$ cat config.mk
export PLATFORM = asap7
export DESIGN_NAME = bip_control_unit_flat
export DESIGN_NICKNAME = d
export VERILOG_FILES = /design/src/rtl/bip_control_unit_if.sv /design/src/rtl/bip_control_unit.sv /design/src/flat_wrapper.sv
export SDC_FILE = /design/constraint.sdc
export NUM_CORES = 1
export LEC_CHECK = 0
export BUFFER_PORTS_ARGS = -buffer_cell BUFx2_ASAP7_75t_R
export CORE_ASPECT_RATIO = 0.8
export CORE_MARGIN = 1.2
export CORE_UTILIZATION = 30
export CORNER = TC
export DETAILED_ROUTE_END_ITERATION = 10
export GPL_ROUTABILITY_DRIVEN = 0
export GPL_TIMING_DRIVEN = 0
export RECOVER_POWER = 100
export SKIP_LAST_GASP = 1
export SYNTH_ARGS = -nofsm -noshare
export SYNTH_HDL_FRONTEND = slang
export SYNTH_SLANG_ARGS = --single-unit
$ cat constraint.sdc
# times in ps, capacitances in fF
create_clock -name i_clock -period 810 [get_ports i_clock]
set_clock_uncertainty 15 [all_clocks]
set_input_delay 40.5 -clock i_clock [delete_from_list [all_inputs] [get_ports i_clock]]
set_output_delay 40.5 -clock i_clock [all_outputs]
set_load 2 [all_outputs]
$ cat src/rtl/bip_control_unit_if.sv
// ---------------------------------------------------------------------------
// bip_control_unit_if
// Purpose : bundles the run request, program-memory and datapath-control
//           signals of the BIP control unit into one connection.
// Signals : i_start      run request from the debug/host side
//           i_instr      program-memory read data (one cycle after o_pc)
//           o_pc         program-memory address
//           o_addr       data-RAM address taken from the instruction
//           o_operand    sign-extended immediate from the instruction
//           o_sel_a      accumulator input mux select
//           o_sel_b      ALU B operand select
//           o_op         ALU operation (0 add, 1 subtract)
//           o_en_acc     accumulator load enable
//           o_rd_ram     data-RAM read strobe
//           o_wr_ram     data-RAM write strobe
//           o_busy       instruction in flight
//           o_halt       halted on HLT
//           o_icount     retired-instruction counter (saturating)
// Modports: master = control unit, slave = datapath / memories / host.
// ---------------------------------------------------------------------------
interface bip_control_unit_if #(
  parameter int PC_BITS = 11,
  parameter int E_BITS  = 16
) ();
  logic                i_start;
  logic [E_BITS-1:0]   i_instr;
  logic [PC_BITS-1:0]  o_pc;
  logic [PC_BITS-1:0]  o_addr;
  logic [E_BITS-1:0]   o_operand;
  logic [1:0]          o_sel_a;
  logic                o_sel_b;
  logic                o_op;
  logic                o_en_acc;
  logic                o_rd_ram;
  logic                o_wr_ram;
  logic                o_busy;
  logic                o_halt;
  logic [15:0]         o_icount;

  modport master (
    input  i_start, i_instr,
    output o_pc, o_addr, o_operand, o_sel_a, o_sel_b, o_op,
           o_en_acc, o_rd_ram, o_wr_ram, o_busy, o_halt, o_icount
  );

  modport slave (
    output i_start, i_instr,
    input  o_pc, o_addr, o_operand, o_sel_a, o_sel_b, o_op,
           o_en_acc, o_rd_ram, o_wr_ram, o_busy, o_halt, o_icount
  );
endinterface

$ cat src/rtl/bip_control_unit.sv
// ---------------------------------------------------------------------------
// bip_control_unit
// Purpose : multi-cycle control unit for the 16-bit BIP accumulator
//           datapath. Fetches from a synchronous program memory, decodes
//           and issues accumulator/ALU/data-RAM controls, keeps the PC and
//           a saturating retired-instruction counter.
// Ports   : i_clock  system clock, rising edge
//           i_reset  synchronous active-high reset
//           bus      bip_control_unit_if.master (start, instruction fetch,
//                    datapath controls, status)
// Cycle   : FETCH -> LOAD -> READ -> EXEC per instruction (4 cycles);
//           HLT stops after LOAD and parks in HALT until i_start.
// ---------------------------------------------------------------------------
module bip_control_unit #(
  parameter int PC_BITS  = 11,
  parameter int E_BITS   = 16,
  parameter int OPC_BITS = 5
) (
  input  logic                  i_clock,
  input  logic                  i_reset,
  bip_control_unit_if.master    bus
);

  localparam logic [2:0] ST_IDLE  = 3'd0;
  localparam logic [2:0] ST_FETCH = 3'd1;
  localparam logic [2:0] ST_LOAD  = 3'd2;
  localparam logic [2:0] ST_READ  = 3'd3;
  localparam logic [2:0] ST_EXEC  = 3'd4;
  localparam logic [2:0] ST_HALT  = 3'd5;

  localparam logic [OPC_BITS-1:0] OPC_HLT  = 5'b00000;
  localparam logic [OPC_BITS-1:0] OPC_STO  = 5'b00001;
  localparam logic [OPC_BITS-1:0] OPC_LD   = 5'b00010;
  localparam logic [OPC_BITS-1:0] OPC_LDI  = 5'b00011;
  localparam logic [OPC_BITS-1:0] OPC_ADD  = 5'b00100;
  localparam logic [OPC_BITS-1:0] OPC_ADDI = 5'b00101;
  localparam logic [OPC_BITS-1:0] OPC_SUB  = 5'b00110;
  localparam logic [OPC_BITS-1:0] OPC_SUBI = 5'b00111;

  logic [2:0]          r_state;
  logic [PC_BITS-1:0]  r_pc;
  logic [E_BITS-1:0]   r_ir;
  logic [15:0]         r_icount;

  logic [OPC_BITS-1:0] w_opc;
  logic [OPC_BITS-1:0] w_fetch_opc;
  logic [1:0]          w_sel_a;
  logic                w_sel_b;
  logic                w_op;
  logic                w_en_acc;
  logic                w_rd_ram;
  logic                w_wr_ram;

  assign w_opc       = r_ir[E_BITS-1 -: OPC_BITS];
  assign w_fetch_opc = bus.i_instr[E_BITS-1 -: OPC_BITS];

  // ---------------------------------------------------------------------
  // Sequencer, PC, IR and retired-instruction counter
  // ---------------------------------------------------------------------
  always_ff @(posedge i_clock) begin
    if (i_reset) begin
      r_state  <= ST_IDLE;
      r_pc     <= '0;
      r_ir     <= '0;
      r_icount <= '0;
    end else begin
      case (r_state)
        ST_IDLE, ST_HALT: begin
          // A new run always begins at address 0 with a fresh count;
          // IR keeps its last value so o_addr/o_operand stay stable.
          if (bus.i_start) begin
            r_state  <= ST_FETCH;
            r_pc     <= '0;
            r_icount <= '0;
          end
        end
        ST_FETCH: r_state <= ST_LOAD;
        ST_LOAD: begin
          r_ir    <= bus.i_instr;
          // HLT is recognised straight from the memory word so it never
          // reaches READ/EXEC and is neither counted nor advances PC.
          r_state <= (w_fetch_opc == OPC_HLT) ? ST_HALT : ST_READ;
        end
        ST_READ: r_state <= ST_EXEC;
        ST_EXEC: begin
          r_pc    <= r_pc + 1'b1;
          if (r_icount != 16'hFFFF) begin
            r_icount <= r_icount + 16'd1;
          end
          r_state <= ST_FETCH;
        end
        default: r_state <= ST_IDLE;
      endcase
    end
  end

  // ---------------------------------------------------------------------
  // Moore decode: strobes depend only on state and IR
  // ---------------------------------------------------------------------
  always_comb begin
    w_sel_a  = 2'b00;
    w_sel_b  = 1'b0;
    w_op     = 1'b0;
    w_en_acc = 1'b0;
    w_rd_ram = 1'b0;
    w_wr_ram = 1'b0;
    if (r_state == ST_READ) begin
      // Only instructions that consume a RAM operand read it.
      w_rd_ram = (w_opc == OPC_LD) || (w_opc == OPC_ADD) || (w_opc == OPC_SUB);
    end else if (r_state == ST_EXEC) begin
      case (w_opc)
        OPC_STO:  w_wr_ram = 1'b1;
        OPC_LD:   begin w_sel_a = 2'b00; w_en_acc = 1'b1; end
        OPC_LDI:  begin w_sel_a = 2'b01; w_en_acc = 1'b1; end
        OPC_ADD:  begin w_sel_a = 2'b10; w_sel_b = 1'b0; w_op = 1'b0; w_en_acc = 1'b1; end
        OPC_ADDI: begin w_sel_a = 2'b10; w_sel_b = 1'b1; w_op = 1'b0; w_en_acc = 1'b1; end
        OPC_SUB:  begin w_sel_a = 2'b10; w_sel_b = 1'b0; w_op = 1'b1; w_en_acc = 1'b1; end
        OPC_SUBI: begin w_sel_a = 2'b10; w_sel_b = 1'b1; w_op = 1'b1; w_en_acc = 1'b1; end
        default:  ; // remaining opcodes execute as NOP
      endcase
    end
  end

  assign bus.o_pc      = r_pc;
  assign bus.o_addr    = r_ir[PC_BITS-1:0];
  assign bus.o_operand = {{(E_BITS-PC_BITS){r_ir[PC_BITS-1]}}, r_ir[PC_BITS-1:0]};
  assign bus.o_sel_a   = w_sel_a;
  assign bus.o_sel_b   = w_sel_b;
  assign bus.o_op      = w_op;
  assign bus.o_en_acc  = w_en_acc;
  assign bus.o_rd_ram  = w_rd_ram;
  assign bus.o_wr_ram  = w_wr_ram;
  assign bus.o_busy    = (r_state == ST_FETCH) || (r_state == ST_LOAD) ||
                         (r_state == ST_READ)  || (r_state == ST_EXEC);
  assign bus.o_halt    = (r_state == ST_HALT);
  assign bus.o_icount  = r_icount;

endmodule

$ cat src/flat_wrapper.sv
// flat-port wrapper written by rule: the top's interface ports become plain ports
module bip_control_unit_flat 
#(
  parameter int PC_BITS  = 11,
  parameter int E_BITS   = 16,
  parameter int OPC_BITS = 5
)
  (i_clock, i_reset, bus_i_start, bus_i_instr, bus_o_pc, bus_o_addr, bus_o_operand, bus_o_sel_a, bus_o_sel_b, bus_o_op, bus_o_en_acc, bus_o_rd_ram, bus_o_wr_ram, bus_o_busy, bus_o_halt, bus_o_icount);
  bip_control_unit_if #(.PC_BITS(PC_BITS), .E_BITS(E_BITS)) bus_i ();
  input  logic i_clock;
  input  logic i_reset;
  input wire logic [$bits(bus_i.i_start)-1:0] bus_i_start;
  input wire logic [$bits(bus_i.i_instr)-1:0] bus_i_instr;
  output wire logic [$bits(bus_i.o_pc)-1:0] bus_o_pc;
  output wire logic [$bits(bus_i.o_addr)-1:0] bus_o_addr;
  output wire logic [$bits(bus_i.o_operand)-1:0] bus_o_operand;
  output wire logic [$bits(bus_i.o_sel_a)-1:0] bus_o_sel_a;
  output wire logic [$bits(bus_i.o_sel_b)-1:0] bus_o_sel_b;
  output wire logic [$bits(bus_i.o_op)-1:0] bus_o_op;
  output wire logic [$bits(bus_i.o_en_acc)-1:0] bus_o_en_acc;
  output wire logic [$bits(bus_i.o_rd_ram)-1:0] bus_o_rd_ram;
  output wire logic [$bits(bus_i.o_wr_ram)-1:0] bus_o_wr_ram;
  output wire logic [$bits(bus_i.o_busy)-1:0] bus_o_busy;
  output wire logic [$bits(bus_i.o_halt)-1:0] bus_o_halt;
  output wire logic [$bits(bus_i.o_icount)-1:0] bus_o_icount;
  assign bus_i.i_start = bus_i_start;
  assign bus_i.i_instr = bus_i_instr;
  assign bus_o_pc = bus_i.o_pc;
  assign bus_o_addr = bus_i.o_addr;
  assign bus_o_operand = bus_i.o_operand;
  assign bus_o_sel_a = bus_i.o_sel_a;
  assign bus_o_sel_b = bus_i.o_sel_b;
  assign bus_o_op = bus_i.o_op;
  assign bus_o_en_acc = bus_i.o_en_acc;
  assign bus_o_rd_ram = bus_i.o_rd_ram;
  assign bus_o_wr_ram = bus_i.o_wr_ram;
  assign bus_o_busy = bus_i.o_busy;
  assign bus_o_halt = bus_i.o_halt;
  assign bus_o_icount = bus_i.o_icount;
  bip_control_unit #(.PC_BITS(PC_BITS), .E_BITS(E_BITS), .OPC_BITS(OPC_BITS)) u_core (.i_clock(i_clock), .i_reset(i_reset), .bus(bus_i));
endmodule
# Yosys cells after proc, flatten, opt, wreduce, memory -nomap -nowiden

Cells that the tools add are included.

Bits in registers: 46
Input port bits: 19
Output and inout port bits: 63
Word-level logic and storage cells: 60

$add $sub $neg: 2
Eq/ne operators: 15
Mux-type cells: 24
Reductions and logical operators: 15

Operator list:

| cell                                          | number |
|---|---|
| 2-to-1 mux 16 bit                             | 2 |
| one-hot mux 16 bit (2 select lines)           | 1 |
| one-hot mux 11 bit (2 select lines)           | 1 |
| == test 5 x 3 -> 1 bit, second input constant | 4 |
| adder 16 x 1 -> 16 bit, second input constant | 1 |
| inequality test 16 bit, second input constant | 1 |
| one-hot mux 3 bit (5 select lines)            | 1 |
| 2-to-1 mux 1 bit                              | 13 |
| adder 11 x 1 -> 11 bit, second input constant | 1 |
| 2-to-1 mux 11 bit                             | 1 |
| == test 5 x 2 -> 1 bit, second input constant | 2 |
| == test 3 x 2 -> 1 bit, second input constant | 2 |
| == test 3 bit, second input constant          | 2 |
| 2-to-1 mux 3 bit                              | 2 |
| OR reduction 2 bit                            | 3 |
| OR reduction 6 bit                            | 1 |
| == test 5 x 1 -> 1 bit, second input constant | 1 |
| zero test 5 bit                               | 1 |
| logical OR 1 bit                              | 5 |
| 2-to-1 mux 2 bit                              | 2 |
| one-hot mux 2 bit (2 select lines)            | 1 |
| OR reduction 4 bit                            | 1 |
| == test 3 x 1 -> 1 bit, second input constant | 1 |
| zero test 3 bit                               | 1 |
| other kinds (5)                               | 5 |

# Logic depth before layout (Yosys ltp)

Gate-level depths: netlist of run 1.

Word-level depth: 5
Depth in mapped cells: 8
Gate-level depth less buffers: 5

# Worst setup path after synthesis of run 1

OpenSTA, ideal clock, no wires.

Kind: register to register
Start: register u_core.r_pc[3] (netlist: u_core.bus.o_pc[3])
End: register u_core.r_pc[10] (netlist: u_core.bus.o_pc[10])
Setup time: 20.9 ps
Arrival: 273.0 ps
Required time: 774.1 ps
Path slack: 501.1 ps
Stages on the path, launching flop included: 6
Buffers on the path: 0
Period minus slack after synthesis: 308.9 ps
Path through: DFFHQNx1 -> OR5x1 -> OR3x1 -> OR4x1 -> OR4x1 -> OAI21x1

Cells in the longest elaborated chain, start to end: 2

RTL lines:

| item                                | line                   | text |
|---|---|---|
| start, declared                     | bip_control_unit.sv:41 | `logic [PC_BITS-1:0] r_pc;` |
| start signal, assigned              | bip_control_unit.sv:86 | `r_pc <= r_pc + 1'b1;` |
| adder 11 x 1 -> 11 bit              | bip_control_unit.sv:86 |  |
| one-hot mux 11 bit (2 select lines) | bip_control_unit.sv:67 | `case (r_state)` |

Every way passes these cells.
A chain may end at the register's enable or synchronous reset.

# Worst setup path after layout of run 1

Start: register u_core.r_state[1]
End: output port bus_o_op

Cells in the longest elaborated chain, start to end: 3
Elaborated cells on any way between the ends: 4
Those cells by class: eq/ne (2); mux (2)

RTL lines:

| item                   | line                    | text |
|---|---|---|
| start, declared        | bip_control_unit.sv:40  | `logic [2:0] r_state;` |
| start signal, assigned | bip_control_unit.sv:82  | `r_state <= (w_fetch_opc == OPC_HLT) ? ST_HALT : ST_READ;` |
| == test 3 bit          | bip_control_unit.sv:110 | `end else if (r_state == ST_EXEC) begin` |
| 2-to-1 mux 1 bit       | bip_control_unit.sv:110 |  |
| 2-to-1 mux 1 bit (*)   | bip_control_unit.sv:107 | `if (r_state == ST_READ) begin` |
| end, declared          | flat_wrapper.sv:19      | `output wire logic [$bits(bus_i.o_op)-1:0] bus_o_op;` |

Every way passes the cells marked *; elsewhere a longest branch is shown, timed or not.

==> reports/metrics.csv, run 1 <==
metric,value,unit
r2r_slack,472,ps
seqPwrFrac,51.4,%
stdcell_count,503,
dp_hpwl,722,um
path_cells,BUFx2 -> NAND2x1 -> OR2x2 -> BUFx2 -> BUFx2 -> OR3x1 -> NOR2x1 -> BUFx2,
tritoncts,built,
startpoint_type,register,
avgRoutedWirePerCell,1.83,um
yosysWarnings,1,
synthCells,326,
viasPerCell,6.37,
drc,0,
io_buffers,81,
cp.required,755,ps
syn_area,38.0,um^2
m4_length,57,um
setup_viol,0,
rsz0062_at_grt,false,
insertion_delay,59,ps
grt_overflow_total,0,
critPathLaunch,u_core.r_state[1],
htreeDepth,2,
design_area,47.8,um^2
crit_cells,8,
grt_usage,5.86,%
clkTransAtPathRegs,29,ps
firstDrtPassIters,3,
cts.sinks,46,
ys_types,29,
final_antenna_net_count,0,
die-area,187,um^2
status,completed,
ys_async_sr_fraction,0,%
power_density,2970,nW/um^2
worstHoldPathType,in2reg,
slew_violations,0,
cts_buffers,5,
power,0.142,mW
max_freq,2.42,GHz
tns,0,ps
slowest_delay,53,ps
p_leak,46.6,nW
clockRootBuffer,BUFx4,
avgSynthCellArea,0.117,um^2
vias,3204,
slowest_stage,DFFHQNx1,
swShare,29.0,%
cts.path.max_buffers,2,
pwr-share-comb,22.1,%
ys_seq_area_share,35.3,%
reg2reg_depth,8,
m2Wirelength,372,um
layout_commonest_cell,BUFx2,
start_util,31.2,%
layout_common_cells,"BUFx2 (140), INVx1 (49), DFFHQNx1 (46)",
wl,918,um
drive_gt1_share,46.2,%
finish.utilization,39.3,%
internal_power,0.101,mW
grt_pass1_vias,2950,
crit_top_cell,BUFx2,
critPathMaxFanout,10,
worstSetupEndpointType,output pin,
timing.rr.start,u_core.r_state[1],
drt-initial-drc-count,76,
final-hold-violation-count,0,
synth_ff_type,DFFHQNx1,
m3_length,429,um
r2r_end,u_core.bus.o_icount[11],
syn2layout_area_growth,25.7,%
design.core.area,122,um^2
nets,449,
clockPowerShare,26.5,%
placed_cell_area,46.0,um^2
grt_max_degree,15,
die_w,15.0,um
final.period_utilization,51.0,%
die_h,12.5,um
slew_headroom,77.1,%
worstPathArrival,358,ps
max_cap_violations,0,
cp-endpoint,bus_o_op,
diodes,0,
postCtsSetupBuffers,0,
grt_pass1_wl,1.41,mm
critPathTopFamily,buffers and inverters,
finalCriticalPeriod,413,ps
rows,36,
io_pins,82,
synth-seq-cells,46,
critPathBufInv,4,
critPathKind,reg2out,
power.switching,0.0412,mW
vdd_ir_drop_max,0.652,mV
synthesis.nets,345,
placed_cells,479,
tightest_slew,73.4,ps
cell families after synthesis:
group / after synthesis / share of synthesized area (%)
compound gates: 62 / 18.5
buf+inv: 92 / 14.0
simple gates: 119 / 29.3
xor+xnor: 7 / 2.95
flops: 46 / 35.3
timing repair:
item                      in CTS  in global routing
gates resized for setup        0                  0
hold buffers                  16                  0
hold endpoints to repair      16                  0
cell type report:
cell class	count	area, um^2
buffer	43	3.13
clock buffer	6	0.627
clock inverter	2	0.146
fill	623	73.9
inverter	49	2.14
multi-input combinational	188	19.2
sequential	46	13.4
tap	72	2.10
timing repair buffer	97	7.07
routing by layer:
layer / global-route usage (%) / vias to the layer above / part of all wire, %
M1: - / 1284 / -
M4: 1.38 / 73 / 6.2
M6: 0 / 0 / 0
M2: 13.2 / 1653 / 41
M5: 2.27 / 0 / 6.4
M7: 0 / - / 0
M3: 11.7 / 194 / 47
flip-flops by register name, summed over array words and instances (netlist names):
signal	cells
u_core.bus.o_icount	16
u_core.bus.o_pc	11
u_core.r_ir	16
u_core.r_state	3
synthesized netlist by cell type (2+ instances only):
library cell	instances	area [um^2]
AND2x2	14	1.22
NAND2x2	2	0.292
NOR2x1	17	1.49
AO22x1	2	0.262
BUFx2	40	2.92
DFFHQNx1	46	13.4
OR5x1	4	0.467
OAI21x1	3	0.350
XNOR2x2	6	0.962
AO32x1	10	1.17
AOI22x1	3	0.437
AND5x1	3	0.350
OR4x1	13	1.33
NAND3x1	2	0.321
OA21x2	7	0.714
AO21x1	10	0.875
INVx1	49	2.14
AOI21x1	7	0.816
NAND2x1	27	2.36
BUFx3	3	0.262
OR2x2	4	0.350
OR3x1	20	1.75
OA211x2	18	2.10
AND3x1	11	0.962
worst register-to-register path, stage by stage, from the launching register on:
cell and delay, ps:
DFFHQNx1 52, BUFx2 33, NAND2x1 37, OR2x2 30, BUFx2 28, AO21x1 33
BUFx2 40, NAND2x1 32, AOI22x1 23
worst min path at each step:
| stage | start | end | depth (start not counted) |
|---|---|---|---|
| finish | bus_i_instr[6] | u_core.r_ir[6] | 3 |
| global route | bus_i_instr[10] | u_core.r_ir[10] | 3 |
| CTS | bus_i_instr[5] | u_core.r_ir[5] | 3 |
| detailed placement | u_core.bus.o_icount[13] | u_core.bus.o_icount[13] | 1 |
| global placement | u_core.bus.o_icount[13] | u_core.bus.o_icount[13] | 1 |
| floorplan | u_core.bus.o_icount[13] | u_core.bus.o_icount[13] | 1 |
power groups by stage:
stage          combinational [mW]  clock (mW)  sequential (mW)
6_report                   0.0313      0.0376           0.0730
3_5_place_dp               0.0304           0           0.0760
2_1_floorplan              0.0220           0           0.0757
4_1_cts                    0.0319      0.0387           0.0730
5_1_grt                    0.0329      0.0405           0.0732
3_3_place_gp               0.0303           0           0.0760
metrics by stage:
step | hold WS (ps) | setup slack, ps
finish | 12.2 | 397
global route | 9.50 | 383
CTS | 11.4 | 414
detailed placement | 45.6 | 482
global placement | 45.9 | 482
floorplan | 41.4 | 501
No activity file was read; power rests on OpenSTA's default activity.
==> run 2, diff against run 1 <==
==> constraint.sdc (replaced) <==
# times in ps, capacitances in fF
create_clock -name i_clock -period 400 [get_ports i_clock]
set_clock_uncertainty 15 [all_clocks]
set_input_delay 20 -clock i_clock [delete_from_list [all_inputs] [get_ports i_clock]]
set_output_delay 20 -clock i_clock [all_outputs]
set_load 2 [all_outputs]
==> reports/metrics.csv, run 2 (synthesized netlist as in run 1, its figures left out) <==
metric,value,unit,change
avgRoutedWirePerCell,1.78,um,was 1.83 um
worstHoldPathType,in2reg,,unchanged
worstSetupEndpointType,output pin,,unchanged
tightest_slew,73.6,ps,was 73.4 ps
status,completed,,unchanged
fillCellCount,627,,was 623
final_antenna_net_count,0,,unchanged
placed_cell_area,46.0,um^2,unchanged
rsz0062_at_grt,false,,unchanged
postCtsSetupBuffers,0,,unchanged
drive_gt1_share,48.6,%,was 46.2%
slew_violations,0,,unchanged
tns,0,ps,unchanged
tritoncts,built,,unchanged
critPathTopFamily,buffers and inverters,,unchanged
min_to,u_core.r_ir[6],,unchanged
critPathBufInv,4,,unchanged
reg2reg_depth,7,,was 8
critPathMaxFanout,10,,unchanged
cts_buffers,5,,unchanged
viasPerCell,6.25,,was 6.37
max_freq,2.66,GHz,
diodes,0,,unchanged
max_cap_violations,0,,unchanged
r2r_end,u_core.bus.o_icount[11],,unchanged
io_pins,82,,unchanged
cts.sinks,46,,unchanged
swShare,29.1,%,was 29.0%
insertion_delay,59,ps,about the same
power.switching,0.0848,mW,was 0.0412 mW
seqPwrFrac,50.8,%,was 51.4%
cts.path.max_buffers,2,,unchanged
cp.required,365,ps,was 755 ps
pwr-share-comb,23.0,%,was 22.1%
vdd_ir_drop_max,1.33,mV,was 0.652 mV
grt_pass1_vias,3065,,"was 2,950"
drc,0,,unchanged
grt_overflow_total,0,,unchanged
hold_start,bus_i_instr[6],,unchanged
regArea,13.4,um^2,unchanged
clockRootBuffer,BUFx4,,unchanged
grt_max_degree,15,,unchanged
timing.rr.start,u_core.bus.o_icount[0],,was u_core.r_state[1]
dp_hpwl,722,um,unchanged
finalCriticalPeriod,376,ps,
drt-initial-drc-count,71,,was 76
slowest_delay,53,ps,about the same
die-area,187,um^2,unchanged
whs_path_depth,4,,was 3
io_buffers,81,,unchanged
layout_commonest_cell,BUFx2,,unchanged
design_area,49.2,um^2,was 47.8 um^2
slowest_stage,DFFHQNx1,,unchanged
die_w,15.0,um,unchanged
design.core.area,122,um^2,unchanged
firstDrtPassIters,4,,was 3
grt_usage,5.99,%,was 5.86%
rows,36,,unchanged
clockPowerShare,26.2,%,was 26.5%
final-hold-violation-count,0,,unchanged
die_h,12.5,um,unchanged
multiInputGateArea,19.2,um^2,about the same
power_density,5920,nW/um^2,was 2970 nW/um^2
wl,928,um,was 918 um
cts-resized-gates,0,,unchanged
internal_power,0.206,mW,was 0.101 mW
fin_hold_ws,8.40,ps,was 12.2 ps
nets,467,,was 449
slew_headroom,77.0,%,was 77.1%
r2r_slack,76,ps,was 472 ps
syn2layout_area_growth,29.4,%,was 25.7%
setup_viol,0,,unchanged
htreeDepth,2,,unchanged
final.period_utilization,93.9,%,
grt_pass1_wl,1.44,mm,was 1.41 mm
crit_top_cell,BUFx2,,unchanged
start_util,31.2,%,unchanged
path_cells,BUFx2 -> NAND2x2 -> OR2x2 -> BUFx2 -> BUFx2 -> OR3x1 -> NOR2x1 -> BUFx2,,was BUFx2 -> NAND2x1 -> OR2x2 -> BUFx2 -> BUFx2 -> OR3x1 -> NOR2x1 -> BUFx2
vias,3255,,"was 3,204"
clkTransAtPathRegs,29,ps,about the same
critPathKind,reg2out,,unchanged
startpoint_type,register,,unchanged
layout_common_cells,"BUFx2 (157), INVx1 (49), DFFHQNx1 (46)",,"was BUFx2 (140), INVx1 (49), DFFHQNx1 (46)"
p_leak,47.9,nW,was 46.6 nW
worstPathArrival,341,ps,was 358 ps
crit_cells,8,,unchanged
run 2: changes by cell type in the layout (fill, tap and decap cells not counted):
| cell | change |
|---|---|
| BUFx2 | +17 |
| NAND2x2 | +1 |
| BUFx3 | +1 |
| NAND2x1 | -1 |
run 2: layer usage:
metal,routed length [um],vias up,GRT usage (%)
M1,-,1320,-
M2,374,1680,13.4
M3,435,182,11.9
M4,53,73,1.38
M5,65,0,2.47
M6,0,0,0
M7,0,-,0
run 2: how the worst max path moves through the flow:
stage	from	slack, ps	endpoint
floorplan	u_core.bus.o_pc[3]	91	u_core.bus.o_pc[10]
global placement	u_core.bus.o_pc[3]	76	u_core.bus.o_pc[10]
detailed placement	u_core.bus.o_pc[3]	75	u_core.bus.o_pc[10]
CTS	u_core.r_state[0]	25	bus_o_sel_a[0]
global route	u_core.r_state[0]	11	bus_o_sel_a[0]
finish	u_core.r_state[0]	24	bus_o_op
run 2: stage by stage:
stage	std cells	setup slack [ps]	util, %	total power, mW
floorplan	326	91.1	-	0.198
global placement	479	76.4	37.8	0.215
detailed placement	479	75.3	37.8	0.215
CTS	521	24.7	40.5	0.294
global route	521	11.3	40.4	0.301
finish	521	24.5	40.4	0.291
run 2: worst min-delay path: stages:
cell and delay (ps):
BUFx2 15, BUFx2 17, BUFx2 17, OA211x2 30
run 2: power by group through the flow:
| stage | combinational [mW] | sequential, mW | clock [mW] |
|---|---|---|---|
| 2_1_floorplan | 0.0444 | 0.153 | 0 |
| 4_1_cts | 0.0674 | 0.148 | 0.0785 |
| 5_1_grt | 0.0702 | 0.148 | 0.0823 |
| 3_3_place_gp | 0.0612 | 0.154 | 0 |
| 3_5_place_dp | 0.0616 | 0.154 | 0 |
| 6_report | 0.0671 | 0.148 | 0.0764 |
run 2: layout make-up:
class / instances / share of cell area, %
clock inverters: 2 / 0.296
repair buffers: 115 / 17.0
multi-input cells: 188 / 39.1
inverters: 49 / 4.36
well taps: 72 / 4.27
plain buffers: 43 / 6.40
clock buffers: 6 / 1.27
flip-flops and latches: 46 / 27.3
run 2: repair_timing:
item,in CTS,in global routing
hold buffers,34,0
hold endpoints to repair,23,0
setup endpoints to repair,0,0
==> run 3, diff against run 2 <==
--- a/config.mk
+++ b/config.mk
@@ -14,6 +14,7 @@
 export GPL_ROUTABILITY_DRIVEN = 0
 export GPL_TIMING_DRIVEN = 0
 export RECOVER_POWER = 100
+export SETUP_SLACK_MARGIN = 50.0
 export SKIP_LAST_GASP = 1
 export SYNTH_ARGS = -nofsm -noshare
 export SYNTH_HDL_FRONTEND = slang
==> reports/metrics.csv, run 3 (synthesized netlist as in run 1, its figures left out) <==
metric,value,unit,change
swShare,29.0,%,was 29.1%
viasPerCell,6.22,,was 6.25
rsz0062_at_grt,false,,unchanged
finish.utilization,41.0,%,was 40.4%
fin_hold_ws,8.27,ps,was 8.40 ps
worstHoldPathType,in2reg,,unchanged
seqPwrFrac,50.4,%,was 50.8%
layout_common_cells,"BUFx2 (158), INVx1 (49), DFFHQNx1 (46)",,"was BUFx2 (157), INVx1 (49), DFFHQNx1 (46)"
insertion_delay,59,ps,about the same
critPathMaxFanout,8,,was 10
slew_violations,0,,unchanged
slowest_stage,DFFHQNx1,,unchanged
slew_headroom,77.0,%,about the same
clockPowerShare,26.0,%,was 26.2%
pwr-share-comb,23.6,%,was 23.0%
startpoint_type,register,,unchanged
final.period_utilization,88.2,%,was 93.9%
power_density,5890,nW/um^2,was 5920 nW/um^2
path_cells,BUFx2 -> NAND2x1 -> OR2x2 -> BUFx2 -> BUFx6f -> OR5x1 -> INVx1 -> BUFx2,,was BUFx2 -> NAND2x2 -> OR2x2 -> BUFx2 -> BUFx2 -> OR3x1 -> NOR2x1 -> BUFx2
m3_length,443,um,was 435 um
clockRootBuffer,BUFx4,,unchanged
die-area,187,um^2,unchanged
firstDrtPassIters,3,,was 4
layout_commonest_cell,BUFx2,,unchanged
drive_gt1_share,49.2,%,was 48.6%
critPathKind,reg2out,,unchanged
internal_power,0.208,mW,was 0.206 mW
p_leak,49.3,nW,was 47.9 nW
cts.sinks,46,,unchanged
grt_pass1_wl,1.44,mm,about the same
worstSetupEndpointType,output pin,,unchanged
power,0.294,mW,was 0.291 mW
layout_setup_ws,47.3,ps,was 24.5 ps
worstPathArrival,318,ps,was 341 ps
critPathTopFamily,buffers and inverters,,unchanged
power.switching,0.0853,mW,was 0.0848 mW
drt-initial-drc-count,69,,was 71
diodes,0,,unchanged
placed_cell_area,46.0,um^2,unchanged
status,completed,,unchanged
setup_viol,0,,unchanged
dp_hpwl,722,um,unchanged
m4_length,51,um,was 53 um
syn2layout_area_growth,31.2,%,was 29.4%
io_buffers,81,,unchanged
tightest_slew,73.7,ps,was 73.6 ps
grt_max_degree,15,,unchanged
critPathBufInv,5,,was 4
htreeDepth,2,,unchanged
final_antenna_net_count,0,,unchanged
final-hold-violation-count,0,,unchanged
max_freq,2.84,GHz,was 2.66 GHz
cts.path.max_buffers,2,,unchanged
vias,3288,,"was 3,255"
finalCriticalPeriod,353,ps,was 376 ps
avgRoutedWirePerCell,1.77,um,was 1.78 um
tns,0,ps,unchanged
wl,934,um,was 928 um
post-place-ws,75.3,ps,unchanged
max_cap_violations,0,,unchanged
tritoncts,built,,unchanged
die_w,15.0,um,unchanged
design_area,49.9,um^2,was 49.2 um^2
clkTransAtPathRegs,29,ps,about the same
io_pins,82,,unchanged
grt_pass1_vias,3068,,"was 3,065"
nets,475,,was 467
start_util,31.2,%,unchanged
rows,36,,unchanged
m2Wirelength,374,um,unchanged
cp.required,365,ps,about the same
grt_usage,6.00,%,was 5.99%
placed_cells,479,,unchanged
design.core.area,122,um^2,unchanged
grt_overflow_total,0,,unchanged
die_h,12.5,um,unchanged
crit_top_cell,BUFx2,,unchanged
cts_buffers,5,,unchanged
slowest_delay,53,ps,about the same
vdd_ir_drop_max,1.33,mV,about the same
drc,0,,unchanged
fillCellCount,631,,was 627
stdcell_count,529,,was 521
==> run 3: cell count changes in the layout (fill, tap and decap cells not counted) <==
cell     before  now
BUFx6f        0    1
NAND2x2       1    0
BUFx3         1    6
NAND2x1      28   29
BUFx4         5    6
BUFx2       157  158
==> run 3: final cells by class <==
| type | count | area (um^2) | share of cell area, % |
|---|---|---|---|
| Multi-Input combinational cell | 188 | 19.2 | 38.4 |
| Sequential cell | 46 | 13.4 | 26.9 |
| Timing Repair Buffer | 123 | 9.05 | 18.1 |
| Buffer | 43 | 3.24 | 6.49 |
| Inverter | 49 | 2.14 | 4.29 |
| Tap cell | 72 | 2.10 | 4.21 |
| Clock buffer | 6 | 0.627 | 1.26 |
| Clock inverter | 2 | 0.146 | 0.292 |
==> run 3: what timing repair did <==
item	in CTS	in global routing
setup endpoints to repair	5	5
pin swaps	0	1
setup buffers	0	8
hold endpoints to repair	23	0
hold buffers	34	0
gates resized for setup	6	2
==> run 3: path summary, 6_finish.rpt <==
path                      startpoint                      end  slack (ps)  cells after the start
min                   bus_i_instr[6]           u_core.r_ir[6]           8                      4
min reg2reg  u_core.bus.o_icount[13]  u_core.bus.o_icount[13]          45                      1
max                u_core.r_state[1]           bus_o_sel_a[0]          47                      8
max reg2reg   u_core.bus.o_icount[0]  u_core.bus.o_icount[11]          74                      7
==> run 3: tightest hold or removal path, cell delays in order <==
cell and delay, ps:
BUFx2 15, BUFx2 17, BUFx2 17, OA211x2 30
==> run 3: metal layers <==
layer / vias up / part of all wire [%] / GRT usage [%]
M1: 1336 / - / -
M2: 1699 / 40 / 13.4
M3: 180 / 47 / 11.9
M4: 73 / 5.5 / 1.38
M5: 0 / 7.0 / 2.47
M6: 0 / 0 / 0
M7: - / 0 / 0
==> run 3: power by group through the flow <==
| stage | Sequential, mW | Combinational, mW | Clock, mW |
|---|---|---|---|
| final | 0.148 | 0.0694 | 0.0765 |
| after global routing | 0.148 | 0.0726 | 0.0823 |
| after CTS | 0.148 | 0.0679 | 0.0785 |
| after detailed placement | 0.154 | 0.0616 | 0 |
| after global placement | 0.154 | 0.0612 | 0 |
| after floorplan | 0.153 | 0.0444 | 0 |
